This run uses the ASAP7 PDK with modified .lib files. The gates' delay, capacitance and power values were changed, so the results differ from those of the original ASAP7. The other PDK files (.lef, .gds, wire RC) are unchanged.

`src/rtl/karatsuba_seq32_ctrl_pkg.sv`:
```
// Shared constants for the sequential Karatsuba multiplier: FSM state encodings and default width.
// Imported by karatsuba_seq32_ctrl and kseq_mid_fix.
package karatsuba_seq32_ctrl_pkg;

  localparam int KS_N_DEFAULT = 32;

  localparam logic [2:0] KS_IDLE = 3'd0;
  localparam logic [2:0] KS_Z0   = 3'd1;
  localparam logic [2:0] KS_Z2   = 3'd2;
  localparam logic [2:0] KS_Z1   = 3'd3;
  localparam logic [2:0] KS_DONE = 3'd4;

  // Sum of the two halves of an operand, one bit wider than a half.
  function automatic logic [KS_N_DEFAULT/2:0] half_sum_default(input logic [KS_N_DEFAULT-1:0] v);
    return {1'b0, v[KS_N_DEFAULT/2-1:0]} + {1'b0, v[KS_N_DEFAULT-1:KS_N_DEFAULT/2]};
  endfunction

endpackage

```
`src/rtl/karatsuba_16.sv`:
```
// Shared combinational W x W unsigned multiplier core used once per cycle by the sequencer.
module karatsuba_16 #(
  parameter int W = 16
) (
  input  logic [W-1:0]   x,
  input  logic [W-1:0]   y,
  output logic [2*W-1:0] prod
);

  assign prod = x * y;

endmodule

```
`src/rtl/kseq_mid_fix.sv`:
```
// Middle Karatsuba term: widens core(la,lb) back to (a_lo+a_hi)*(b_lo+b_hi) using the
// half-sum carries, then removes z0 and z2. Purely combinational.
module kseq_mid_fix
  import karatsuba_seq32_ctrl_pkg::*;
#(
  parameter int N = KS_N_DEFAULT
) (
  input  logic [N/2-1:0] la,
  input  logic [N/2-1:0] lb,
  input  logic           ca,
  input  logic           cb,
  input  logic [N-1:0]   core_p,
  input  logic [N-1:0]   z0,
  input  logic [N-1:0]   z2,
  output logic [N+1:0]   mid
);

  localparam int H = N / 2;
  localparam int W = N + 2;

  logic [W-1:0] m;
  logic [W-1:0] add_la;
  logic [W-1:0] add_lb;
  logic [W-1:0] add_cc;

  always_comb begin
    add_la = cb ? (W'(la) << H) : '0;
    add_lb = ca ? (W'(lb) << H) : '0;
    add_cc = (ca & cb) ? (W'(1) << N) : '0;
    m      = W'(core_p) + add_la + add_lb + add_cc;
    // m >= z0 + z2 always, so the subtraction never wraps.
    mid    = m - W'(z0) - W'(z2);
  end

endmodule

```
`src/rtl/karatsuba_seq32_ctrl.sv`:
```
// Sequential N x N multiplier: three passes through one N/2 core (z0, z2, z1), then recombine.
// Optional KSEQ_ACCEPT_IN_DONE_EN lets a new operand pair be accepted in the same cycle a result leaves.
module karatsuba_seq32_ctrl
  import karatsuba_seq32_ctrl_pkg::*;
#(
  parameter int N = KS_N_DEFAULT
) (
  input  logic           clk,
  input  logic           rst_n,
  input  logic           in_valid,
  output logic           in_ready,
  input  logic [N-1:0]   a,
  input  logic [N-1:0]   b,
  output logic           out_valid,
  input  logic           out_ready,
  output logic [2*N-1:0] p,
  output logic           busy
);

  localparam int H = N / 2;

  logic [2:0]     state_reg;
  logic [2:0]     state_next;
  logic [N-1:0]   a_reg;
  logic [N-1:0]   b_reg;
  logic [N-1:0]   z0_reg;
  logic [N-1:0]   z2_reg;
  logic [2*N-1:0] p_reg;

  logic           accept;
  logic [H:0]     sa;
  logic [H:0]     sb;
  logic [H-1:0]   core_x;
  logic [H-1:0]   core_y;
  logic [N-1:0]   core_p;
  logic [N+1:0]   mid;
  logic [2*N-1:0] p_next;

  assign sa = {1'b0, a_reg[H-1:0]} + {1'b0, a_reg[N-1:H]};
  assign sb = {1'b0, b_reg[H-1:0]} + {1'b0, b_reg[N-1:H]};

`ifdef KSEQ_ACCEPT_IN_DONE_EN
  assign in_ready = (state_reg == KS_IDLE) | ((state_reg == KS_DONE) & out_ready);
`else
  assign in_ready = (state_reg == KS_IDLE);
`endif

  assign accept    = in_valid & in_ready;
  assign out_valid = (state_reg == KS_DONE);
  assign busy      = (state_reg != KS_IDLE);
  assign p         = p_reg;

  // Core operands are selected by state; Z1 (and idle states) feed the half sums.
  always_comb begin
    core_x = sa[H-1:0];
    core_y = sb[H-1:0];
    case (state_reg)
      KS_Z0: begin
        core_x = a_reg[H-1:0];
        core_y = b_reg[H-1:0];
      end
      KS_Z2: begin
        core_x = a_reg[N-1:H];
        core_y = b_reg[N-1:H];
      end
      default: ;
    endcase
  end

  karatsuba_16 #(.W(H)) u_core (
    .x    (core_x),
    .y    (core_y),
    .prod (core_p)
  );

  kseq_mid_fix #(.N(N)) u_mid_fix (
    .la     (sa[H-1:0]),
    .lb     (sb[H-1:0]),
    .ca     (sa[H]),
    .cb     (sb[H]),
    .core_p (core_p),
    .z0     (z0_reg),
    .z2     (z2_reg),
    .mid    (mid)
  );

  // z0 < 2^N, so (z2<<N) + z0 is a plain concatenation.
  assign p_next = {z2_reg, z0_reg} + ((2 * N)'(mid) << H);

  always_comb begin
    state_next = state_reg;
    case (state_reg)
      KS_IDLE: if (accept) state_next = KS_Z0;
      KS_Z0:   state_next = KS_Z2;
      KS_Z2:   state_next = KS_Z1;
      KS_Z1:   state_next = KS_DONE;
      KS_DONE: begin
        if (out_ready) begin
          state_next = accept ? KS_Z0 : KS_IDLE;
        end
      end
      default: state_next = KS_IDLE;
    endcase
  end

  always_ff @(posedge clk or negedge rst_n) begin
    if (!rst_n) begin
      state_reg <= KS_IDLE;
      a_reg     <= '0;
      b_reg     <= '0;
      z0_reg    <= '0;
      z2_reg    <= '0;
      p_reg     <= '0;
    end else begin
      state_reg <= state_next;
      if (accept) begin
        a_reg <= a;
        b_reg <= b;
      end
      if (state_reg == KS_Z0) z0_reg <= core_p;
      if (state_reg == KS_Z2) z2_reg <= core_p;
      if (state_reg == KS_Z1) p_reg  <= p_next;
    end
  end

endmodule

```
`config.mk`:
```
export PLATFORM = asap7
export DESIGN_NAME = karatsuba_seq32_ctrl
export DESIGN_NICKNAME = d
export VERILOG_FILES = /design/src/rtl/karatsuba_seq32_ctrl_pkg.sv /design/src/rtl/karatsuba_16.sv /design/src/rtl/kseq_mid_fix.sv /design/src/rtl/karatsuba_seq32_ctrl.sv
export SDC_FILE = /design/constraint.sdc
export NUM_CORES = 1
export LEC_CHECK = 0
export BUFFER_PORTS_ARGS = -buffer_cell BUFx2_ASAP7_75t_R
export CAP_MARGIN = 40
export CORE_MARGIN = 1
export CORE_UTILIZATION = 35
export CORNER = TC
export CTS_BUF_LIST = BUFx4_ASAP7_75t_R BUFx8_ASAP7_75t_R BUFx16f_ASAP7_75t_R
export DETAILED_ROUTE_END_ITERATION = 8
export SKIP_CTS_REPAIR_TIMING = 1
export SLEW_MARGIN = 20
export SYNTH_ARGS = -nofsm -noshare
export SYNTH_HDL_FRONTEND = slang
export SYNTH_HIERARCHICAL = 1
export SYNTH_MINIMUM_KEEP_SIZE = 0
export SYNTH_SLANG_ARGS = --single-unit
export TC_NLDM_LIB_FILES = /design/modified/asap7sc7p5t_AO_RVT_TT_nldm_211120.lib /design/modified/asap7sc7p5t_INVBUF_RVT_TT_nldm_220122.lib /design/modified/asap7sc7p5t_OA_RVT_TT_nldm_211120.lib /design/modified/asap7sc7p5t_SIMPLE_RVT_TT_nldm_211120.lib /design/modified/asap7sc7p5t_SEQ_RVT_TT_nldm_220123.lib
```
`constraint.sdc`:
```
# times in ps, capacitances in fF
create_clock -name clk -period 1180 [get_ports clk]
set_clock_uncertainty 10 [all_clocks]
set_input_delay 236 -clock clk [delete_from_list [all_inputs] [get_ports clk]]
set_output_delay 236 -clock clk [all_outputs]
set_load 5 [all_outputs]
```
`asap7_excerpts/config.mk`:
```
# Some lines of asap7/config.mk
# A value set with ?= is a default, which the design's own settings replace.
export DONT_USE_CELLS          = *x1p*_ASAP7* *xp*_ASAP7*
export DONT_USE_CELLS          += SDF* ICG*
export IO_PLACER_H             ?= M4
export IO_PLACER_V             ?= M5
export MIN_ROUTING_LAYER       ?= M2
export MIN_CLK_ROUTING_LAYER   ?= M4
export MAX_ROUTING_LAYER       ?= M7
```
`asap7_excerpts/tech.lef`:
```
# Some lines of asap7/lef/asap7_tech_1x_201209.lef
LAYER M1
  TYPE ROUTING ;
  DIRECTION VERTICAL ;
  PITCH 0.036 ;
  WIDTH 0.018 ;
END M1
LAYER M2
  TYPE ROUTING ;
  DIRECTION HORIZONTAL ;
  WIDTH 0.018 ;
  PITCH 0.045 0.036 ;
END M2
LAYER M3
  TYPE ROUTING ;
  DIRECTION VERTICAL ;
  PITCH 0.036 ;
  WIDTH 0.018 ;
END M3
LAYER M4
  TYPE ROUTING ;
  DIRECTION HORIZONTAL ;
  PITCH 0.048 ;
  WIDTH 0.024 ;
END M4
LAYER M5
  TYPE ROUTING ;
  DIRECTION VERTICAL ;
  PITCH 0.048 ;
  WIDTH 0.024 ;
END M5
LAYER M6
  TYPE ROUTING ;
  DIRECTION HORIZONTAL ;
  PITCH 0.064 ;
  WIDTH 0.032 ;
END M6
LAYER M7
  TYPE ROUTING ;
  DIRECTION VERTICAL ;
  PITCH 0.064 ;
  WIDTH 0.032 ;
  TYPE ROUTING ;
  DIRECTION VERTICAL ;
END M7
# Some lines of asap7/lef/asap7sc7p5t_28_R_1x_220121a.lef
SITE asap7sc7p5t
  CLASS CORE ;
  SIZE 0.054 BY 0.270 ;
END asap7sc7p5t
```
`asap7_excerpts/setRC.tcl`:
```
# Some lines of asap7/setRC.tcl
# kohm/um and fF/um, for estimates until the routed wires are extracted.
set_layer_rc -layer M2 -resistance 4.62311E-02 -capacitance 1.84542E-01
set_layer_rc -layer M3 -resistance 3.63251E-02 -capacitance 1.53955E-01
set_layer_rc -layer M4 -resistance 2.03083E-02 -capacitance 1.89434E-01
set_layer_rc -layer M5 -resistance 1.93005E-02 -capacitance 1.71593E-01
set_layer_rc -layer M6 -resistance 1.18619E-02 -capacitance 1.76146E-01
set_layer_rc -layer M7 -resistance 1.25311E-02 -capacitance 1.47030E-01
set_wire_rc -signal -resistance 3.23151E-02 -capacitance 1.73323E-01
set_wire_rc -clock -resistance 5.13971E-02 -capacitance 1.44549E-01
```
`asap7_excerpts/modified/cells.lib`:
```
/* modified .lib: these are not the original PDK's values */
/* An excerpt, not the whole library; the values are the modified ones that the flow read. Cells:
   for some kinds of gate, the type with the most instances after synthesis (run 1). Some cells of
   the worst setup path after synthesis (run 1) are included. Some of that path's arcs have their
   delay table, with only the index points near the path's slews and loads. Of an arc's conditions,
   only those that set its delay on the path are kept. Further tables are examples, with their first
   few index points only. All files have the units and conditions of the first. Everything else is
   left out. */
/* /design/modified/asap7sc7p5t_AO_RVT_TT_nldm_211120.lib (modified) */
library (asap7sc7p5t_AO_RVT_TT_nldm_211120) {
  delay_model : table_lookup;
  capacitive_load_unit (1,ff);
  leakage_power_unit : "1pW";
  time_unit : "1ps";
  voltage_unit : "1V";
  input_threshold_pct_fall : 50;
  input_threshold_pct_rise : 50;
  nom_voltage : 0.7;
  output_threshold_pct_fall : 50;
  output_threshold_pct_rise : 50;
  slew_lower_threshold_pct_fall : 10;
  slew_lower_threshold_pct_rise : 10;
  slew_upper_threshold_pct_fall : 90;
  slew_upper_threshold_pct_rise : 90;
  lu_table_template (delay_template_7x7_x1) {
    variable_1 : input_net_transition;
    variable_2 : total_output_net_capacitance;
  }
  cell (AO21x1_ASAP7_75t_R) {
    area : 0.08748;
    leakage_power () {
      value : 118.906;
    }
    pin (Y) {
      direction : output;
      function : "(A1 * A2) + (B)";
      max_capacitance : 46.08;
    }
    pin (A1) {
      direction : input;
      capacitance : 0.467061;
      rise_capacitance : 0.467061;
      fall_capacitance : 0.459882;
    }
    pin (A2) {
      direction : input;
      capacitance : 0.478817;
      rise_capacitance : 0.478817;
      fall_capacitance : 0.478472;
    }
    pin (B) {
      direction : input;
      capacitance : 0.479419;
      rise_capacitance : 0.474188;
      fall_capacitance : 0.479419;
    }
  }
  cell (AOI211x1_ASAP7_75t_R) {
    area : 0.17496;
    pin (Y) {
      direction : output;
      function : "(!A1 * !B * !C) + (!A2 * !B * !C)";
      max_capacitance : 46.08;
      timing () {
        related_pin : "A1";
        timing_sense : negative_unate;
        timing_type : combinational;
        cell_fall (delay_template_7x7_x1) {
          index_1 ("5, 10, 20, 40");
          index_2 ("0.72, 1.44, 2.88");
          values ( \
            "7.88348, 10.2288, 14.8217", \
            "8.51802, 10.8772, 15.481", \
            "9.80496, 12.1694, 16.7934", \
            "12.0564, 14.6392, 19.4621" \
          );
        }
      }
    }
    pin (A1) {
      direction : input;
      capacitance : 0.689936;
      rise_capacitance : 0.683223;
      fall_capacitance : 0.689936;
    }
    pin (A2) {
      direction : input;
      capacitance : 0.760249;
      rise_capacitance : 0.74699;
      fall_capacitance : 0.760249;
    }
    pin (B) {
      direction : input;
      capacitance : 0.739764;
      rise_capacitance : 0.728249;
      fall_capacitance : 0.739764;
    }
    pin (C) {
      direction : input;
      capacitance : 0.80992;
      rise_capacitance : 0.80992;
      fall_capacitance : 0.809348;
    }
  }
}
/* /design/modified/asap7sc7p5t_INVBUF_RVT_TT_nldm_220122.lib (modified) */
library (asap7sc7p5t_INVBUF_RVT_TT_nldm_211120) {
  lu_table_template (delay_template_7x7_x1) {
    variable_1 : input_net_transition;
    variable_2 : total_output_net_capacitance;
  }
  cell (BUFx2_ASAP7_75t_R) {
    area : 0.0729;
    leakage_power () {
      value : 156.89;
    }
    pin (Y) {
      direction : output;
      function : "A";
      max_capacitance : 92.16;
    }
    pin (A) {
      direction : input;
      capacitance : 0.406052;
      rise_capacitance : 0.406052;
      fall_capacitance : 0.406015;
    }
  }
  cell (BUFx4f_ASAP7_75t_R) {
    area : 0.11664;
    pin (Y) {
      direction : output;
      function : "A";
      max_capacitance : 184.32;
      timing () {
        related_pin : "A";
        timing_sense : positive_unate;
        timing_type : combinational;
        cell_fall (delay_template_7x7_x1) {
          index_1 ("10, 20");
          index_2 ("2.88, 5.76, 11.52");
          values ( \
            "9.87778, 11.3725, 14.035", \
            "11.6999, 13.2298, 15.8857" \
          );
        }
      }
    }
    pin (A) {
      direction : input;
      capacitance : 0.763184;
      rise_capacitance : 0.763184;
      fall_capacitance : 0.76285;
    }
  }
  cell (INVx1_ASAP7_75t_R) {
    area : 0.04374;
    leakage_power () {
      value : 60.3674;
    }
    pin (Y) {
      direction : output;
      function : "!A";
      max_capacitance : 46.08;
      timing () {
        related_pin : "A";
        timing_sense : negative_unate;
        timing_type : combinational;
        cell_rise (delay_template_7x7_x1) {
          index_1 ("5, 10, 20");
          index_2 ("0.72, 1.44");
          values ( \
            "4.69686, 6.69205", \
            "5.91556, 7.89881", \
            "7.88338, 10.3826" \
          );
        }
      }
    }
    pin (A) {
      direction : input;
      capacitance : 0.409152;
      rise_capacitance : 0.409152;
      fall_capacitance : 0.408967;
    }
  }
}
/* /design/modified/asap7sc7p5t_OA_RVT_TT_nldm_211120.lib (modified) */
library (asap7sc7p5t_OA_RVT_TT_nldm_211120) {
  lu_table_template (delay_template_7x7_x1) {
    variable_1 : input_net_transition;
    variable_2 : total_output_net_capacitance;
  }
  cell (OA21x2_ASAP7_75t_R) {
    area : 0.10206;
    leakage_power () {
      value : 245.394;
    }
    pin (Y) {
      direction : output;
      function : "(A1 * B) + (A2 * B)";
      max_capacitance : 92.16;
    }
    pin (A1) {
      direction : input;
      capacitance : 0.366091;
      rise_capacitance : 0.361116;
      fall_capacitance : 0.366091;
    }
    pin (A2) {
      direction : input;
      capacitance : 0.386028;
      rise_capacitance : 0.38539;
      fall_capacitance : 0.386028;
    }
    pin (B) {
      direction : input;
      capacitance : 0.377952;
      rise_capacitance : 0.377952;
      fall_capacitance : 0.372973;
    }
  }
  cell (OAI21x1_ASAP7_75t_R) {
    area : 0.11664;
    pin (Y) {
      direction : output;
      function : "(!A1 * !A2) + (!B)";
      max_capacitance : 46.08;
      timing () {
        related_pin : "A2";
        timing_sense : negative_unate;
        timing_type : combinational;
        cell_rise (delay_template_7x7_x1) {
          index_1 ("10, 20");
          index_2 ("1.44, 2.88");
          values ( \
            "11.0465, 15.3392", \
            "13.0786, 17.3706" \
          );
        }
      }
    }
    pin (A1) {
      direction : input;
      capacitance : 0.734184;
      rise_capacitance : 0.734184;
      fall_capacitance : 0.724053;
    }
    pin (A2) {
      direction : input;
      capacitance : 0.628648;
      rise_capacitance : 0.628648;
      fall_capacitance : 0.628599;
    }
    pin (B) {
      direction : input;
      capacitance : 0.825455;
      rise_capacitance : 0.824043;
      fall_capacitance : 0.825455;
    }
  }
}
/* /design/modified/asap7sc7p5t_SIMPLE_RVT_TT_nldm_211120.lib (modified) */
library (asap7sc7p5t_SIMPLE_RVT_TT_nldm_211120) {
  lu_table_template (delay_template_7x7_x1) {
    variable_1 : input_net_transition;
    variable_2 : total_output_net_capacitance;
  }
  power_lut_template (power_template_7x7_x1) {
    variable_1 : input_transition_time;
    variable_2 : total_output_net_capacitance;
  }
  cell (AND2x2_ASAP7_75t_R) {
    area : 0.08748;
    leakage_power () {
      value : 139.301;
    }
    pin (Y) {
      direction : output;
      function : "(A * B)";
      max_capacitance : 92.16;
      internal_power () {
        related_pin : "B";
        rise_power (power_template_7x7_x1) {
          index_1 ("5, 10");
          index_2 ("1.44, 2.88, 5.76");
          values ( \
            "0.166342, 0.173873, 0.181584", \
            "0.163129, 0.170577, 0.178465" \
          );
        }
      }
    }
    pin (A) {
      direction : input;
      capacitance : 0.367328;
      rise_capacitance : 0.367328;
      fall_capacitance : 0.357278;
    }
    pin (B) {
      direction : input;
      capacitance : 0.400005;
      rise_capacitance : 0.399779;
      fall_capacitance : 0.400005;
    }
  }
  cell (AND4x1_ASAP7_75t_R) {
    area : 0.10206;
    pin (Y) {
      direction : output;
      function : "(A * B * C * D)";
      max_capacitance : 46.08;
      timing () {
        related_pin : "D";
        timing_sense : positive_unate;
        timing_type : combinational;
        cell_rise (delay_template_7x7_x1) {
          index_1 ("10, 20");
          index_2 ("1.44, 2.88");
          values ( \
            "26.3392, 31.6448", \
            "27.5185, 32.8205" \
          );
        }
      }
    }
    pin (A) {
      direction : input;
      capacitance : 0.451911;
      rise_capacitance : 0.451032;
      fall_capacitance : 0.451911;
    }
    pin (B) {
      direction : input;
      capacitance : 0.419916;
      rise_capacitance : 0.419916;
      fall_capacitance : 0.411288;
    }
    pin (C) {
      direction : input;
      capacitance : 0.417471;
      rise_capacitance : 0.417471;
      fall_capacitance : 0.407428;
    }
    pin (D) {
      direction : input;
      capacitance : 0.431512;
      rise_capacitance : 0.431512;
      fall_capacitance : 0.42165;
    }
  }
  cell (FAx1_ASAP7_75t_R) {
    area : 0.20412;
    leakage_power () {
      value : 195.214;
    }
    pin (CON) {
      direction : output;
      function : "(!A * !B) + (!A * !CI) + (!B * !CI)";
      max_capacitance : 46.08;
      internal_power () {
        related_pin : "CI";
        when : "(!A * B)";
        rise_power (power_template_7x7_x1) {
          index_1 ("5, 10");
          index_2 ("0.72, 1.44, 2.88");
          values ( \
            "0.187487, 0.188215, 0.188904", \
            "0.18616, 0.186801, 0.187649" \
          );
        }
      }
    }
    pin (SN) {
      direction : output;
      function : "(A * B * !CI) + (A * !B * CI) + (!A * B * CI) + (!A * !B * !CI)";
      max_capacitance : 46.08;
    }
    pin (A) {
      direction : input;
      capacitance : 1.42503;
      rise_capacitance : 1.42217;
      fall_capacitance : 1.42503;
    }
    pin (B) {
      direction : input;
      capacitance : 1.55743;
      rise_capacitance : 1.55677;
      fall_capacitance : 1.55743;
    }
    pin (CI) {
      direction : input;
      capacitance : 1.16568;
      rise_capacitance : 1.16399;
      fall_capacitance : 1.16568;
    }
  }
  cell (MAJx2_ASAP7_75t_R) {
    area : 0.13122;
    pin (Y) {
      direction : output;
      function : "(A * B) + (A * C) + (B * C)";
      max_capacitance : 92.16;
      timing () {
        related_pin : "C";
        timing_sense : positive_unate;
        timing_type : combinational;
        when : "(!A * B)";
        cell_fall (delay_template_7x7_x1) {
          index_1 ("5, 10");
          index_2 ("1.44, 2.88");
          values ( \
            "17.3457, 19.6186", \
            "18.3855, 20.6612" \
          );
        }
      }
    }
    pin (A) {
      direction : input;
      capacitance : 0.466142;
      rise_capacitance : 0.465858;
      fall_capacitance : 0.466142;
    }
    pin (B) {
      direction : input;
      capacitance : 0.879614;
      rise_capacitance : 0.872641;
      fall_capacitance : 0.879614;
    }
    pin (C) {
      direction : input;
      capacitance : 0.748028;
      rise_capacitance : 0.748028;
      fall_capacitance : 0.747379;
    }
  }
  cell (NAND2x1_ASAP7_75t_R) {
    area : 0.08748;
    leakage_power () {
      value : 98.5343;
    }
    pin (Y) {
      direction : output;
      function : "(!A) + (!B)";
      max_capacitance : 46.08;
      timing () {
        related_pin : "A";
        timing_sense : negative_unate;
        timing_type : combinational;
        cell_rise (delay_template_7x7_x1) {
          index_1 ("5, 10");
          index_2 ("0.72, 1.44");
          values ( \
            "5.08478, 6.53724", \
            "5.92532, 7.42546" \
          );
        }
      }
    }
    pin (A) {
      direction : input;
      capacitance : 0.673324;
      rise_capacitance : 0.673324;
      fall_capacitance : 0.6487;
    }
    pin (B) {
      direction : input;
      capacitance : 0.673425;
      rise_capacitance : 0.672413;
      fall_capacitance : 0.673425;
    }
  }
  cell (NOR2x1_ASAP7_75t_R) {
    area : 0.08748;
    leakage_power () {
      value : 148.534;
    }
    pin (Y) {
      direction : output;
      function : "(!A * !B)";
      max_capacitance : 46.08;
      timing () {
        related_pin : "A";
        timing_sense : negative_unate;
        timing_type : combinational;
        cell_rise (delay_template_7x7_x1) {
          index_1 ("5, 10, 20");
          index_2 ("0.72, 1.44, 2.88");
          values ( \
            "5.60268, 7.29635, 10.6329", \
            "6.51035, 8.2174, 11.5713", \
            "7.95149, 9.85099, 13.2229" \
          );
        }
      }
    }
    pin (A) {
      direction : input;
      capacitance : 0.951292;
      rise_capacitance : 0.915556;
      fall_capacitance : 0.951292;
    }
    pin (B) {
      direction : input;
      capacitance : 0.966321;
      rise_capacitance : 0.966321;
      fall_capacitance : 0.963974;
    }
  }
  cell (OR2x2_ASAP7_75t_R) {
    area : 0.08748;
    leakage_power () {
      value : 138.171;
    }
    pin (Y) {
      direction : output;
      function : "(A) + (B)";
      max_capacitance : 92.16;
    }
    pin (A) {
      direction : input;
      capacitance : 0.425642;
      rise_capacitance : 0.416185;
      fall_capacitance : 0.425642;
    }
    pin (B) {
      direction : input;
      capacitance : 0.437442;
      rise_capacitance : 0.437442;
      fall_capacitance : 0.43643;
    }
  }
  cell (OR5x1_ASAP7_75t_R) {
    area : 0.11664;
    pin (Y) {
      direction : output;
      function : "(A) + (B) + (C) + (D) + (E)";
      max_capacitance : 46.08;
      timing () {
        related_pin : "C";
        timing_sense : positive_unate;
        timing_type : combinational;
        cell_fall (delay_template_7x7_x1) {
          index_1 ("5, 10, 20");
          index_2 ("0.72, 1.44");
          values ( \
            "28.8333, 31.8753", \
            "29.5682, 32.5984", \
            "30.9284, 33.9682" \
          );
        }
      }
    }
    pin (A) {
      direction : input;
      capacitance : 0.433995;
      rise_capacitance : 0.433995;
      fall_capacitance : 0.432849;
    }
    pin (B) {
      direction : input;
      capacitance : 0.39452;
      rise_capacitance : 0.384851;
      fall_capacitance : 0.39452;
    }
    pin (C) {
      direction : input;
      capacitance : 0.393125;
      rise_capacitance : 0.383179;
      fall_capacitance : 0.393125;
    }
    pin (D) {
      direction : input;
      capacitance : 0.393654;
      rise_capacitance : 0.383914;
      fall_capacitance : 0.393654;
    }
    pin (E) {
      direction : input;
      capacitance : 0.424993;
      rise_capacitance : 0.414548;
      fall_capacitance : 0.424993;
    }
  }
  cell (TIEHIx1_ASAP7_75t_R) {
    area : 0.04374;
    leakage_power () {
      value : 1.16619;
    }
    pin (H) {
      direction : output;
      function : "1";
    }
  }
  cell (XNOR2x2_ASAP7_75t_R) {
    area : 0.16038;
    leakage_power () {
      value : 324.056;
    }
    pin (Y) {
      direction : output;
      function : "(A * B) + (!A * !B)";
      max_capacitance : 92.16;
    }
    pin (A) {
      direction : input;
      capacitance : 0.632226;
      rise_capacitance : 0.629455;
      fall_capacitance : 0.632226;
    }
    pin (B) {
      direction : input;
      capacitance : 0.611226;
      rise_capacitance : 0.611226;
      fall_capacitance : 0.543251;
    }
  }
  cell (XOR2x1_ASAP7_75t_R) {
    area : 0.17496;
    pin (Y) {
      direction : output;
      function : "(A * !B) + (!A * B)";
      max_capacitance : 46.08;
      timing () {
        related_pin : "B";
        timing_sense : positive_unate;
        timing_type : combinational;
        when : "!A";
        cell_rise (delay_template_7x7_x1) {
          index_1 ("5, 10, 20");
          index_2 ("1.44, 2.88, 5.76");
          values ( \
            "12.4131, 15.6474, 22.0707", \
            "13.2912, 16.5904, 23.0495", \
            "14.8863, 18.2404, 24.7863" \
          );
        }
      }
    }
    pin (A) {
      direction : input;
      capacitance : 0.98735;
      rise_capacitance : 0.98735;
      fall_capacitance : 0.976807;
    }
    pin (B) {
      direction : input;
      capacitance : 0.989677;
      rise_capacitance : 0.989677;
      fall_capacitance : 0.96252;
    }
  }
}
/* /design/modified/asap7sc7p5t_SEQ_RVT_TT_nldm_220123.lib (modified) */
library (asap7sc7p5t_SEQ_RVT_TT_nldm_220123) {
  lu_table_template (delay_template_7x7) {
    variable_1 : input_net_transition;
    variable_2 : total_output_net_capacitance;
  }
  power_lut_template (passive_power_template_7x1) {
    variable_1 : input_transition_time;
  }
  cell (DFFASRHQNx1_ASAP7_75t_R) {
    area : 0.37908;
    leakage_power () {
      value : 274.127;
    }
    pin (QN) {
      direction : output;
      function : "IQN";
      max_capacitance : 46.08;
      timing () {
        related_pin : "CLK";
        timing_sense : non_unate;
        timing_type : rising_edge;
        cell_fall (delay_template_7x7) {
          index_1 ("5, 10");
          index_2 ("0.72, 1.44, 2.88");
          values ( \
            "39.7604, 44.1811, 51.0842", \
            "41.0611, 45.492, 52.3985" \
          );
        }
      }
    }
    pin (CLK) {
      direction : input;
      capacitance : 0.310142;
      rise_capacitance : 0.310142;
      fall_capacitance : 0.308934;
      internal_power () {
        when : "(!D * !RESETN * !SETN * !QN)";
        rise_power (passive_power_template_7x1) {
          index_1 ("5, 10, 20");
          values ( \
            "0.242983, 0.240338, 0.235897" \
          );
        }
      }
    }
    pin (D) {
      direction : input;
      capacitance : 0.376325;
      rise_capacitance : 0.376325;
      fall_capacitance : 0.374366;
    }
    pin (RESETN) {
      direction : input;
      capacitance : 0.495659;
      rise_capacitance : 0.495659;
      fall_capacitance : 0.494007;
    }
    pin (SETN) {
      direction : input;
      capacitance : 0.723232;
      rise_capacitance : 0.721751;
      fall_capacitance : 0.723232;
    }
    ff (IQN,IQNN) {
      clear : "!SETN";
      clocked_on : "CLK";
      next_state : "!D";
      preset : "!RESETN";
    }
  }
}
```
Results with the modified .lib:
# --- Use of the excerpt's cells after synthesis (run 1) ---
synth_cell_usage:
  columns: ["cell", "n", "total_area_um2"]
  rows:
  - ["INVx1", 594, 25.982]
  - ["AND2x2", 533, 46.627]
  - ["AO21x1", 290, 25.369]
  - ["FAx1", 243, 49.601]
  - ["XNOR2x2", 207, 33.199]
  - ["DFFASRHQNx1", 195, 73.921]
  - ["BUFx2", 191, 13.924]
  - ["NAND2x1", 126, 11.022]
  - ["NOR2x1", 116, 10.148]
  - ["MAJx2", 97, 12.728]
  - ["OA21x2", 85, 8.675]
  - ["OR2x2", 72, 6.299]
  - ["OAI21x1", 27, 3.149]
  - ["AND4x1", 21, 2.143]
  - ["OR5x1", 13, 1.516]
  - ["AOI211x1", 6, 1.050]
  - ["XOR2x1", 6, 1.050]
  - ["BUFx4f", 4, 0.467]
  - ["TIEHIx1", 1, 0.044]
  - ["other types (34)", 582, 75.626]
  - ["total", 3409, 402.539]

# --- Cell delays on the worst setup path before layout (run 1) ---
# OpenSTA, ideal clock, no wires.
synth_launch:
  path_kind: "register to register"
  launch_clock_arrival_ps: 0.0
synth_path_arcs:
  columns: ["cell", "arc", "edges", "input_slew_ps", "load_cap_fF", "arc_delay_ps", "out_arrival_ps"]
  rows:
  - ["DFFASRHQNx1", "CLK->QN", "rise->fall", 0.0, 0.76, 38.7, 38.7]
  - ["BUFx4f", "A->Y", "fall->fall", 16.4, 5.41, 12.4, 51.1]
  - ["OA22x2", "B1->Y", "fall->fall", 7.0, 0.51, 18.5, 69.6]
  - ["OA211x2", "B->Y", "fall->fall", 6.8, 1.25, 26.7, 96.3]
  - ["OR5x1", "C->Y", "fall->fall", 11.4, 0.41, 28.4, 124.7]
  - ["AND4x1", "C->Y", "fall->fall", 9.3, 0.87, 13.4, 138.1]
  - ["OA211x2", "A1->Y", "fall->fall", 7.2, 2.05, 25.8, 163.9]
  - ["OAI21x1", "A2->Y", "fall->rise", 13.4, 2.34, 14.4, 178.3]
  - ["AO21x1", "A1->Y", "rise->rise", 21.4, 0.99, 11.8, 190.1]
  - ["XOR2x1", "B->Y", "rise->rise", 7.4, 4.01, 18.6, 208.7]
  - ["AO21x2", "A1->Y", "rise->rise", 24.9, 0.41, 12.1, 220.8]
  - ["BUFx2", "A->Y", "rise->rise", 4.3, 2.61, 10.0, 230.8]
  - ["[... 33 more ...]", null, null, null, null, null, null]
  - ["MAJx2", "C->Y", "fall->fall", 9.6, 0.75, 17.2, 821.7]
  - ["MAJx2", "C->Y", "fall->fall", 6.6, 1.62, 18.0, 839.6]
  - ["OR4x1", "B->Y", "fall->fall", 8.3, 0.70, 23.4, 863.0]
  - ["AND5x2", "B->Y", "fall->fall", 9.3, 3.53, 21.5, 884.5]
  - ["XNOR2x2", "B->Y", "fall->rise", 13.6, 2.59, 19.7, 904.3]
  - ["AND4x1", "D->Y", "rise->rise", 10.3, 1.74, 27.5, 931.7]
  - ["AND3x1", "A->Y", "rise->rise", 18.0, 2.09, 24.4, 956.2]
  - ["AOI211x1", "A1->Y", "rise->fall", 18.5, 0.36, 8.4, 964.6]
  - ["OA33x2", "A3->Y", "fall->fall", 9.7, 0.54, 28.9, 993.5]
  - ["XNOR2x2", "B->Y", "fall->rise", 10.4, 0.39, 16.2, 1009.7]
  - ["OA21x2", "A2->Y", "rise->rise", 4.8, 0.41, 13.5, 1023.2]
  - ["BUFx2", "A->Y", "rise->rise", 6.0, 0.38, 7.7, 1030.9]
synth_capture:
  t_arrival_ps: 1030.9
  t_required_ps: 1156.4
  path_slack_ps: 125.5

Results with the modified .lib:
==> out/qor.yml, run 1 <==
crit_end: "p[57]$_DFFE_PN0P_"
die_y_um: 35.91
startpoint: "a_reg[22]$_DFFE_PN0P_"
hp-start: "z0_reg[7]$_DFFE_PN0P_"
vias: 27880
fin_crit_sh_pct: 96.25
yosysUniqueCellTypes: 53
async_reset_ff_share_pct: 100.0
grt_start_max_net_pins: 72
cp_slowest_stage_delay_ps: 66
synth.cell_area_um2: 402.5
largest_reg_flops: 64
gp_congestion: 0.5989
drive_gt1_share_pct: 39.78
io_buffer_count: 134
yosysTopAreaCell: "DFFASRHQNx1"
ys_seq_area_share_pct: 18.36
cts_root_buf: "BUFx8"
setup_slack_ps: 44.22
n_fill_cell: 5738
drv_slew: 0
ys_top_cells_by_area: "DFFASRHQNx1, FAx1, AND2x2, XNOR2x2, INVx1"
yosys_register_bits: 195
dp_hpwl_um: 7630
crit_buf_inv: 3
setup_viol: 0
synthToLayoutAreaGrowth_pct: 5.556
yosys.area.top_type_share_pct: 18.36
rows: 125
status: "complete, no violations"
layout_min_cycle_time_ps: 1136
m3RoutedLength_um: 4665
worst_slew_pin_slew_ps: 179.1
worst-setup-path-type: "register to register"
ys.flop_type: "DFFASRHQNx1"
worstSetupStartpointType: "register"
clock-sinks: 195
grt_pass1_wl_um: 14190
multi_input_area_um2: 286.5
diodes: 0
die_area_um2: 1290
synth.avg_cell_area_um2: 0.1181
grt_pass1_vias: 25520
r2r-end: "p[57]$_DFFE_PN0P_"
drt-initial-drc-count: 636
critPathRequiredTime_ps: 1192
routedWlPerCell_um: 2.373
rsz0062_at_grt: "false"
dp_slack_ps: 56.41
clk_latency_ps: 43
maxSlewHeadroom_pct: 44.02
clk_pin_slew_ps: 10
ant_nets: 0
yosysWarnings: 34
r2r_start: "a_reg[22]$_DFFE_PN0P_"
max_freq_ghz: 0.8805
r2r_slack_ps: 44
cpLargestDelayFamily: "adder cells"
finalHoldViolations: 0
arrival_ps: 1148
grt_usage_pct: 8.618
reg2regPathDepth: 47
drv_cap: 0
critPathSlowestCell: "DFFASRHQNx1"
detail_route.first_pass.iterations: 4
routed_wl_um: 9241
cts_htree_levels: 4
path_depth: 47
crit_fanout: 17
area.sequential_um2: 73.92
die_w_um: 35.91
tns_ps: 0
cts_buffers: 17
top_layer: "M7"
ctsLongestPathBuffers: 2
grt.overflow.total: 0
wl_m2_um: 3786
drc_errors: 0
core_region_area_um2: 1143
m4_length_um: 665
vias_per_cell: 7.158
start_util_pct: 35.23
nets: 3880
endpoint_kind: "register"
tritoncts: "done"
ioPinCount: 135
syn_inst: 3409
hold_path.class: "register to register"
[per-stage QoR]
| step | util [%] | instance area, µm² | hold WS [ps] | instances |
|---|---|---|---|---|
| floorplan | - | 411.0 | 36.90 | 3603 |
| global placement | 36.37 | 415.6 | 34.52 | 3859 |
| detailed placement | 36.43 | 416.3 | 34.59 | 3861 |
| CTS | 37.13 | 424.3 | 34.50 | 3893 |
| global route | 37.18 | 424.9 | 36.00 | 3895 |
| finish | 37.18 | 424.9 | 34.12 | 3895 |
[placed cells by master (no fill, tap or decap), drive strengths merged, types with 27 or more instances in the layout]
cell,count
TIEHI,195
OA211,49
MAJ,97
BUF,171
AO21,296
INV,611
OR2,74
NOR2,116
OA21,85
AND2,537
FA,243
XNOR2,223
NAND2,126
OAI21,27
DFFASRHQN,195
XOR2,149
AND3,91
OR3,60
[metal layers]
metal / global-route usage (%) / vias to the layer above
M1: - / 10310
M2: 21.14 / 16170
M3: 17.73 / 1285
M4: 1.798 / 112
M5: 1.010 / 4
M6: 0.09562 / 2
M7: 0.07680 / -
[worst min path at each step]
stage                                         to  depth (start not counted)  slack (ps)
after floorplan           z0_reg[17]$_DFFE_PN0P_                          2          37
after global placement         p[16]$_DFFE_PN0P_                          2          35
after detailed placement       p[18]$_DFFE_PN0P_                          2          35
after CTS                      p[18]$_DFFE_PN0P_                          2          34
after global routing           p[18]$_DFFE_PN0P_                          2          36
final                           p[7]$_DFFE_PN0P_                          2          34
[cell type report]
| cell class | instances | share of cell area [%] |
|---|---|---|
| multi-input combinational | 2405 | 67.43 |
| sequential | 195 | 17.40 |
| inverter | 601 | 6.214 |
| timing repair buffer | 154 | 2.930 |
| tap | 313 | 2.148 |
| tie | 195 | 2.007 |
| clock buffer | 17 | 1.249 |
| clock inverter | 15 | 0.6279 |
[worst register-to-register path, delay by kind of cell (launching register included)]
| family | cells | stage delay [ps] |
|---|---|---|
| AOI/OAI and AO/OA | 17 | 323 |
| xor gates and xnor gates | 6 | 122 |
| adders and majority gates | 11 | 337 |
| buffers and inverters | 3 | 26 |
| DFF | 1 | 66 |
| and+or+nand+nor | 10 | 231 |
[synthesized netlist by cell type, types with 4 or more instances]
library cell  number
OR3x1             59
BUFx2            191
XOR2x2           143
INVx2              6
OAI22x1           26
AOI21x1           22
AND3x1            91
BUFx6f             4
XOR2x1             6
AO221x1           26
NOR3x1             8
NAND3x1           10
AND2x2           533
FAx1             243
OA211x2           49
AO31x2             6
OAI21x1           27
OR2x2             72
NAND2x1          126
AO21x2             6
DFFASRHQNx1      195
BUFx4f             4
AND2x4             4
MAJx2             97
INVx1            594
OA31x2             5
AO22x1            22
AOI211x1           6
AND4x1            21
XNOR2x1           16
XNOR2x2          207
NOR2x1           116
OR5x1             13
OA22x2             8
AO32x1            23
AO21x1           290
OA21x2            85
BUFx3              8
OR4x1             13
OA222x2            4
[kinds of logic after synthesis]
kind of cell | share of synthesized area, %
AO/OA/AOI/OAI | 16.75
XOR/XNOR | 14.90
adder cells (fa/ha/maj) | 15.48
buffers and inverters | 10.45
flip-flops | 18.36
other | 0.01087
AND/OR/NAND/NOR | 24.04
Power of run 1 is left out: the tool's default activity adds up to more than one toggle a clock period on the data nets, which glitch-free logic cannot reach.
==> run 2, diff against run 1 <==
--- a/config.mk
+++ b/config.mk
@@ -7,10 +7,9 @@
 export LEC_CHECK = 0
 export BUFFER_PORTS_ARGS = -buffer_cell BUFx2_ASAP7_75t_R
 export CAP_MARGIN = 40
-export CORE_MARGIN = 1
 export CORE_UTILIZATION = 35
 export CORNER = TC
-export CTS_BUF_LIST = BUFx4_ASAP7_75t_R BUFx8_ASAP7_75t_R BUFx16f_ASAP7_75t_R
+export CTS_BUF_LIST = BUFx2_ASAP7_75t_R
 export DETAILED_ROUTE_END_ITERATION = 8
 export SKIP_CTS_REPAIR_TIMING = 1
 export SLEW_MARGIN = 20
Results with the modified .lib:
==> run 2 against run 1 <==
Net effect:
- count of clock-buffer cells in the layout is 1 higher
- via count hardly changed
- routed wire length is 0.12% higher
- die area stayed put
- hold slack worse by 3.8 ps
- global-route usage hardly changed
- first-iteration DRC count is 0.79% higher
- critical path depth is 1 lower
- utilization is 0.35 points lower
- cell area is 0.95% lower
- maximum frequency is 0.26% higher
==> out/qor.yml, run 2 (synthesis gave the netlist of run 1 again) <==
r2r_slack_ps: 47  # was 44 ps
worstSetupStartpointType: "register"  # unchanged
die_area_um2: 1290  # unchanged
vias: 27900  # was 27880
diodes: 0  # unchanged
critPathSlowestCell: "DFFASRHQNx1"  # unchanged
routedWlPerCell_um: 2.375  # was 2.373 µm
arrival_ps: 1157  # was 1148 ps
grt_start_max_net_pins: 72  # unchanged
rows: 125  # unchanged
drv_slew: 0  # unchanged
cts_root_buf: "BUFx2"  # was BUFx8
cts_htree_levels: 4  # unchanged
detail_route.first_pass.iterations: 4  # unchanged
ant_nets: 0  # unchanged
r2r-end: "p[57]$_DFFE_PN0P_"  # unchanged
drive_gt1_share_pct: 39.81  # was 39.78%
cpLargestDelayFamily: "adder cells"  # unchanged
die_y_um: 35.91  # unchanged
clk_pin_slew_ps: 29  # was 10 ps
start_util_pct: 35.23  # unchanged
vias_per_cell: 7.163  # was 7.158
tns_ps: 0  # unchanged
core_region_area_um2: 1143  # unchanged
worst-setup-path-type: "register to register"  # unchanged
gp_congestion: 0.5989  # unchanged
clk_latency_ps: 50  # was 43 ps
crit_fanout: 17  # unchanged
drc_errors: 0  # unchanged
grt_use_m3_pct: 17.75  # was 17.73%
r2r_start: "a_reg[22]$_DFFE_PN0P_"  # unchanged
path_depth: 46  # was 47
hold_end: "p[0]$_DFFE_PN0P_"  # was p[7]$_DFFE_PN0P_
rsz0062_at_grt: "false"  # unchanged
setup_viol: 0  # unchanged
worst_slew_pin_slew_ps: 180.5  # was 179.1 ps
grtUsagem2_pct: 21.10  # was 21.14%
critPathRequiredTime_ps: 1204  # was 1192 ps
m4_usage_pct: 1.842  # was 1.798%
holdWs_ps: 30.37  # was 34.12 ps
cp_common_cell: "FAx1"
final_cell_mix: "INVx1, AND2x2, AO21x1"  # unchanged
cts_buffers: 17  # unchanged
crit_buf_inv: 3  # unchanged
dp_hpwl_um: 7630  # unchanged
ctsLongestPathBuffers: 2  # unchanged
endpoint_kind: "register"  # unchanged
top_usage_layer: "M2"  # unchanged
postPlaceCellArea_um2: 416.3  # unchanged
die_w_um: 35.91  # unchanged
tritoncts: "done"  # unchanged
drv_cap: 0  # unchanged
reg2regPathDepth: 46  # was 47
nets: 3880  # unchanged
grt.overflow.total: 0  # unchanged
status: "complete, no violations"  # unchanged
ioPinCount: 135  # unchanged
routed_wl_um: 9252  # was 9241 µm
finalHoldViolations: 0  # unchanged
hp-start: "z0_reg[0]$_DFFE_PN0P_"  # was z0_reg[7]$_DFFE_PN0P_
grt_pass1_vias: 25510  # was 25520
io_buffer_count: 134  # unchanged
post-route-util_pct: 36.83  # was 37.18%
grt_usage_pct: 8.625  # was 8.618%
largest_reg_flops: 64  # unchanged
hold_path.class: "register to register"  # unchanged
whs_path_depth: 2  # unchanged
clock-sinks: 195  # unchanged
cp_slowest_stage_delay_ps: 69  # was 66 ps
grt_pass1_wl_um: 14180  # was 14190 µm
drt-initial-drc-count: 641  # was 636
fin_crit_sh_pct: 96.00  # was 96.25%
synthToLayoutAreaGrowth_pct: 4.553  # was 5.556%
maxSlewHeadroom_pct: 43.58  # was 44.02%
layout_min_cycle_time_ps: 1133  # was 1136 ps
final_cell_area_um2: 420.9  # was 424.9 µm²
mostFrequentLayoutCell: "INVx1"  # unchanged
max_freq_ghz: 0.8828  # was 0.8805 GHz
## run 2: metal layers
metal	vias up	wire length [µm]
M1	10300	-
M2	16160	3780
M3	1320	4670
M4	117	678
M5	4	116
M6	0	6
M7	-	0
## run 2: layout make-up
cell class,count,area [µm²]
tie,195,8.529
tap,313,9.127
timing repair buffer,154,12.45
clock inverter,14,2.624
fill,5751,721.8
inverter,601,26.40
sequential,195,73.92
multi-input combinational,2405,286.5
clock buffer,18,1.312
## run 2: worst max path at each step
stage                                     start           endpoint  slack (ps)
final                     a_reg[22]$_DFFE_PN0P_  p[57]$_DFFE_PN0P_          47
after floorplan           a_reg[20]$_DFFE_PN0P_  p[57]$_DFFE_PN0P_         126
after detailed placement  a_reg[20]$_DFFE_PN0P_  p[57]$_DFFE_PN0P_          56
after global routing      a_reg[16]$_DFFE_PN0P_  p[57]$_DFFE_PN0P_           7
after CTS                 a_reg[20]$_DFFE_PN0P_  p[57]$_DFFE_PN0P_          52
after global placement    a_reg[22]$_DFFE_PN0P_  p[57]$_DFFE_PN0P_          65
## run 2: per-stage QoR
step / cells / setup WS [ps]
final: 3895 / 47.18
after global routing: 3895 / 6.679
after CTS: 3893 / 52.48
after detailed placement: 3861 / 56.41
after global placement: 3859 / 64.77
after floorplan: 3603 / 125.5
## run 2: worst register-to-register path, delay by kind of cell, from the launching register on
| family | cells | stage delay (ps) |
|---|---|---|
| adder cells (fa/ha/maj) | 11 | 336 |
| AO/OA/AOI/OAI | 15 | 299 |
| AND/OR/NAND/NOR | 9 | 203 |
| XOR/XNOR | 8 | 175 |
| flip-flops | 1 | 69 |
| buffers and inverters | 3 | 26 |
Power of run 2 is left out for the same reason.
==> run 3, diff against run 2 <==
--- a/config.mk
+++ b/config.mk
@@ -6,11 +6,13 @@
 export NUM_CORES = 1
 export LEC_CHECK = 0
 export BUFFER_PORTS_ARGS = -buffer_cell BUFx2_ASAP7_75t_R
-export CAP_MARGIN = 40
+export CAP_MARGIN = 5
+export CORE_ASPECT_RATIO = 0.8
 export CORE_UTILIZATION = 35
 export CORNER = TC
 export CTS_BUF_LIST = BUFx2_ASAP7_75t_R
 export DETAILED_ROUTE_END_ITERATION = 8
+export PLACE_DENSITY = 0.53
 export SKIP_CTS_REPAIR_TIMING = 1
 export SLEW_MARGIN = 20
 export SYNTH_ARGS = -nofsm -noshare
Results with the modified .lib:
==> run 3 against run 2 <==
Net effect:
- register-to-register slack improved by 8 ps
- cell area fell by 0.13%
- sequential cell count did not move
==> out/qor.yml, run 3 (synthesis gave the netlist of run 1 again) <==
status: "complete, no violations"  # unchanged
clock-sinks: 195  # unchanged
area.sequential_um2: 73.92  # unchanged
ant_nets: 0  # unchanged
setup_viol: 0  # unchanged
final_cell_mix: "INVx1, AND2x2, AO21x1"  # unchanged
cpLargestDelayFamily: "adder cells"  # unchanged
grt_pass1_wl_um: 14390  # was 14180 µm
dp_hpwl_um: 7888  # was 7630 µm
cp_common_cell: "FAx1"  # unchanged
drc_errors: 0  # unchanged
whs_path_depth: 2  # unchanged
hold_path.class: "register to register"  # unchanged
layout_min_cycle_time_ps: 1125  # was 1133 ps
die_w_um: 39.92  # was 35.91 µm
vias: 27800  # was 27900
arrival_ps: 1150  # was 1157 ps
tns_ps: 0  # unchanged
rows: 112  # was 125
r2r_slack_ps: 55  # was 47 ps
diodes: 0  # unchanged
vias_per_cell: 7.191  # was 7.163
start_util_pct: 35.17  # was 35.23%
crit_fanout: 17  # unchanged
holdWs_ps: 31.55  # was 30.37 ps
r2r_start: "a_reg[16]$_DFFE_PN0P_"  # was a_reg[22]$_DFFE_PN0P_
n_fill_cell: 5892  # was 5751
clk_latency_ps: 51  # was 50 ps
die_area_um2: 1291  # was 1290 µm²
grt_pass1_vias: 24900  # was 25510
reg2regPathDepth: 54  # was 46
mostFrequentLayoutCell: "INVx1"  # unchanged
largest_reg_flops: 64  # unchanged
cp_slowest_stage_delay_ps: 61  # was 69 ps
m3RoutedLength_um: 4343  # was 4670 µm
ioPinCount: 135  # unchanged
hp-start: "z0_reg[14]$_DFFE_PN0P_"  # was z0_reg[0]$_DFFE_PN0P_
worstSetupStartpointType: "register"  # unchanged
drv_cap: 0  # unchanged
hold_end: "p[14]$_DFFE_PN0P_"  # was p[0]$_DFFE_PN0P_
routed_wl_um: 9401  # was 9252 µm
drv_slew: 0  # unchanged
ctsLongestPathBuffers: 2  # unchanged
nets: 3883  # was 3880
cts_htree_levels: 4  # unchanged
drive_gt1_share_pct: 39.86  # was 39.81%
cts_root_buf: "BUFx2"  # unchanged
clk_pin_slew_ps: 27  # was 29 ps
drt-initial-drc-count: 604  # was 641
fin_crit_sh_pct: 95.31  # was 96.00%
grt_usage_pct: 8.817  # was 8.625%
max_freq_ghz: 0.8892  # was 0.8828 GHz
grt_start_max_net_pins: 78  # was 72
rsz0062_at_grt: "false"  # unchanged
tritoncts: "done"  # unchanged
critPathRequiredTime_ps: 1206  # was 1204 ps
synthToLayoutAreaGrowth_pct: 4.415  # was 4.553%
worst_slew_pin_slew_ps: 210.8  # was 180.5 ps
cts_buffers: 17  # unchanged
endpoint_kind: "register"  # unchanged
path_depth: 54  # was 46
die_y_um: 32.33  # was 35.91 µm
multi_input_area_um2: 286.5  # unchanged
worst-setup-path-type: "register to register"  # unchanged
critPathSlowestCell: "DFFASRHQNx1"  # unchanged
gp_congestion: 0.6000  # was 0.5989
io_buffer_count: 134  # unchanged
wl_m2_um: 4263  # was 3780 µm
maxSlewHeadroom_pct: 34.11  # was 43.58%
crit_buf_inv: 6  # was 3
core_region_area_um2: 1145  # was 1143 µm²
routedWlPerCell_um: 2.432  # was 2.375 µm
r2r-end: "p[57]$_DFFE_PN0P_"  # unchanged
m4_length_um: 677  # was 678 µm
detail_route.first_pass.iterations: 4  # unchanged
grt.overflow.total: 0  # unchanged
finalHoldViolations: 0  # unchanged
-- run 3: changes by cell type in the layout (fill, tap and decap cells not counted) --
cell | before | now
INVx6 | 3 | 0
INVx8 | 0 | 2
BUFx3 | 16 | 22
BUFx16f | 4 | 0
CKINVDCx5p33 | 1 | 3
BUFx6f | 0 | 1
INVx3 | 3 | 2
CKINVDCx6p67 | 0 | 2
INVx5 | 4 | 1
INVx4 | 0 | 1
-- run 3: per-stage QoR --
stage	instances	instance area, µm²	setup slack, ps	utilization [%]
global placement	3831	415.1	61.95	36.26
finish	3866	420.3	55.38	36.72
detailed placement	3831	415.1	46.64	36.26
floorplan	3603	411.0	125.5	-
global route	3866	420.3	3.644	36.72
CTS	3863	420.1	34.87	36.70
-- run 3: how the worst max path moves through the flow --
stage / start / end
6_report: a_reg[16]$_DFFE_PN0P_ / p[57]$_DFFE_PN0P_
5_1_grt: a_reg[16]$_DFFE_PN0P_ / p[57]$_DFFE_PN0P_
4_1_cts: a_reg[16]$_DFFE_PN0P_ / p[57]$_DFFE_PN0P_
3_5_place_dp: a_reg[16]$_DFFE_PN0P_ / p[57]$_DFFE_PN0P_
3_3_place_gp: a_reg[16]$_DFFE_PN0P_ / p[57]$_DFFE_PN0P_
2_1_floorplan: a_reg[20]$_DFFE_PN0P_ / p[57]$_DFFE_PN0P_
-- run 3: cell type report --
type                    count  share of cell area (%)
multi-input cells        2405                   68.16
repair buffers            157                   2.817
flip-flops and latches    195                   17.59
clock inverters            14                  0.8603
inverters                 601                   6.282
clock buffers              18                  0.3122
well taps                 281                   1.949
tie cells                 195                   2.029
-- run 3: routing by layer --
layer / part of all wire, % / track usage [%] / up-vias
M1: - / - / 10310
M6: 0 / 0 / 0
M4: 7.2 / 1.877 / 104
M2: 45 / 23.61 / 16160
M7: 0 / 0 / -
M5: 1.2 / 1.107 / 2
M3: 46 / 16.52 / 1227
-- run 3: worst min-delay path, delay by kind of cell (launching register included) --
kind / cells / cell delay, ps
compound gates: 1 / 11
simple gates: 1 / 6
flops: 1 / 44
Power of run 3 is left out for the same reason.
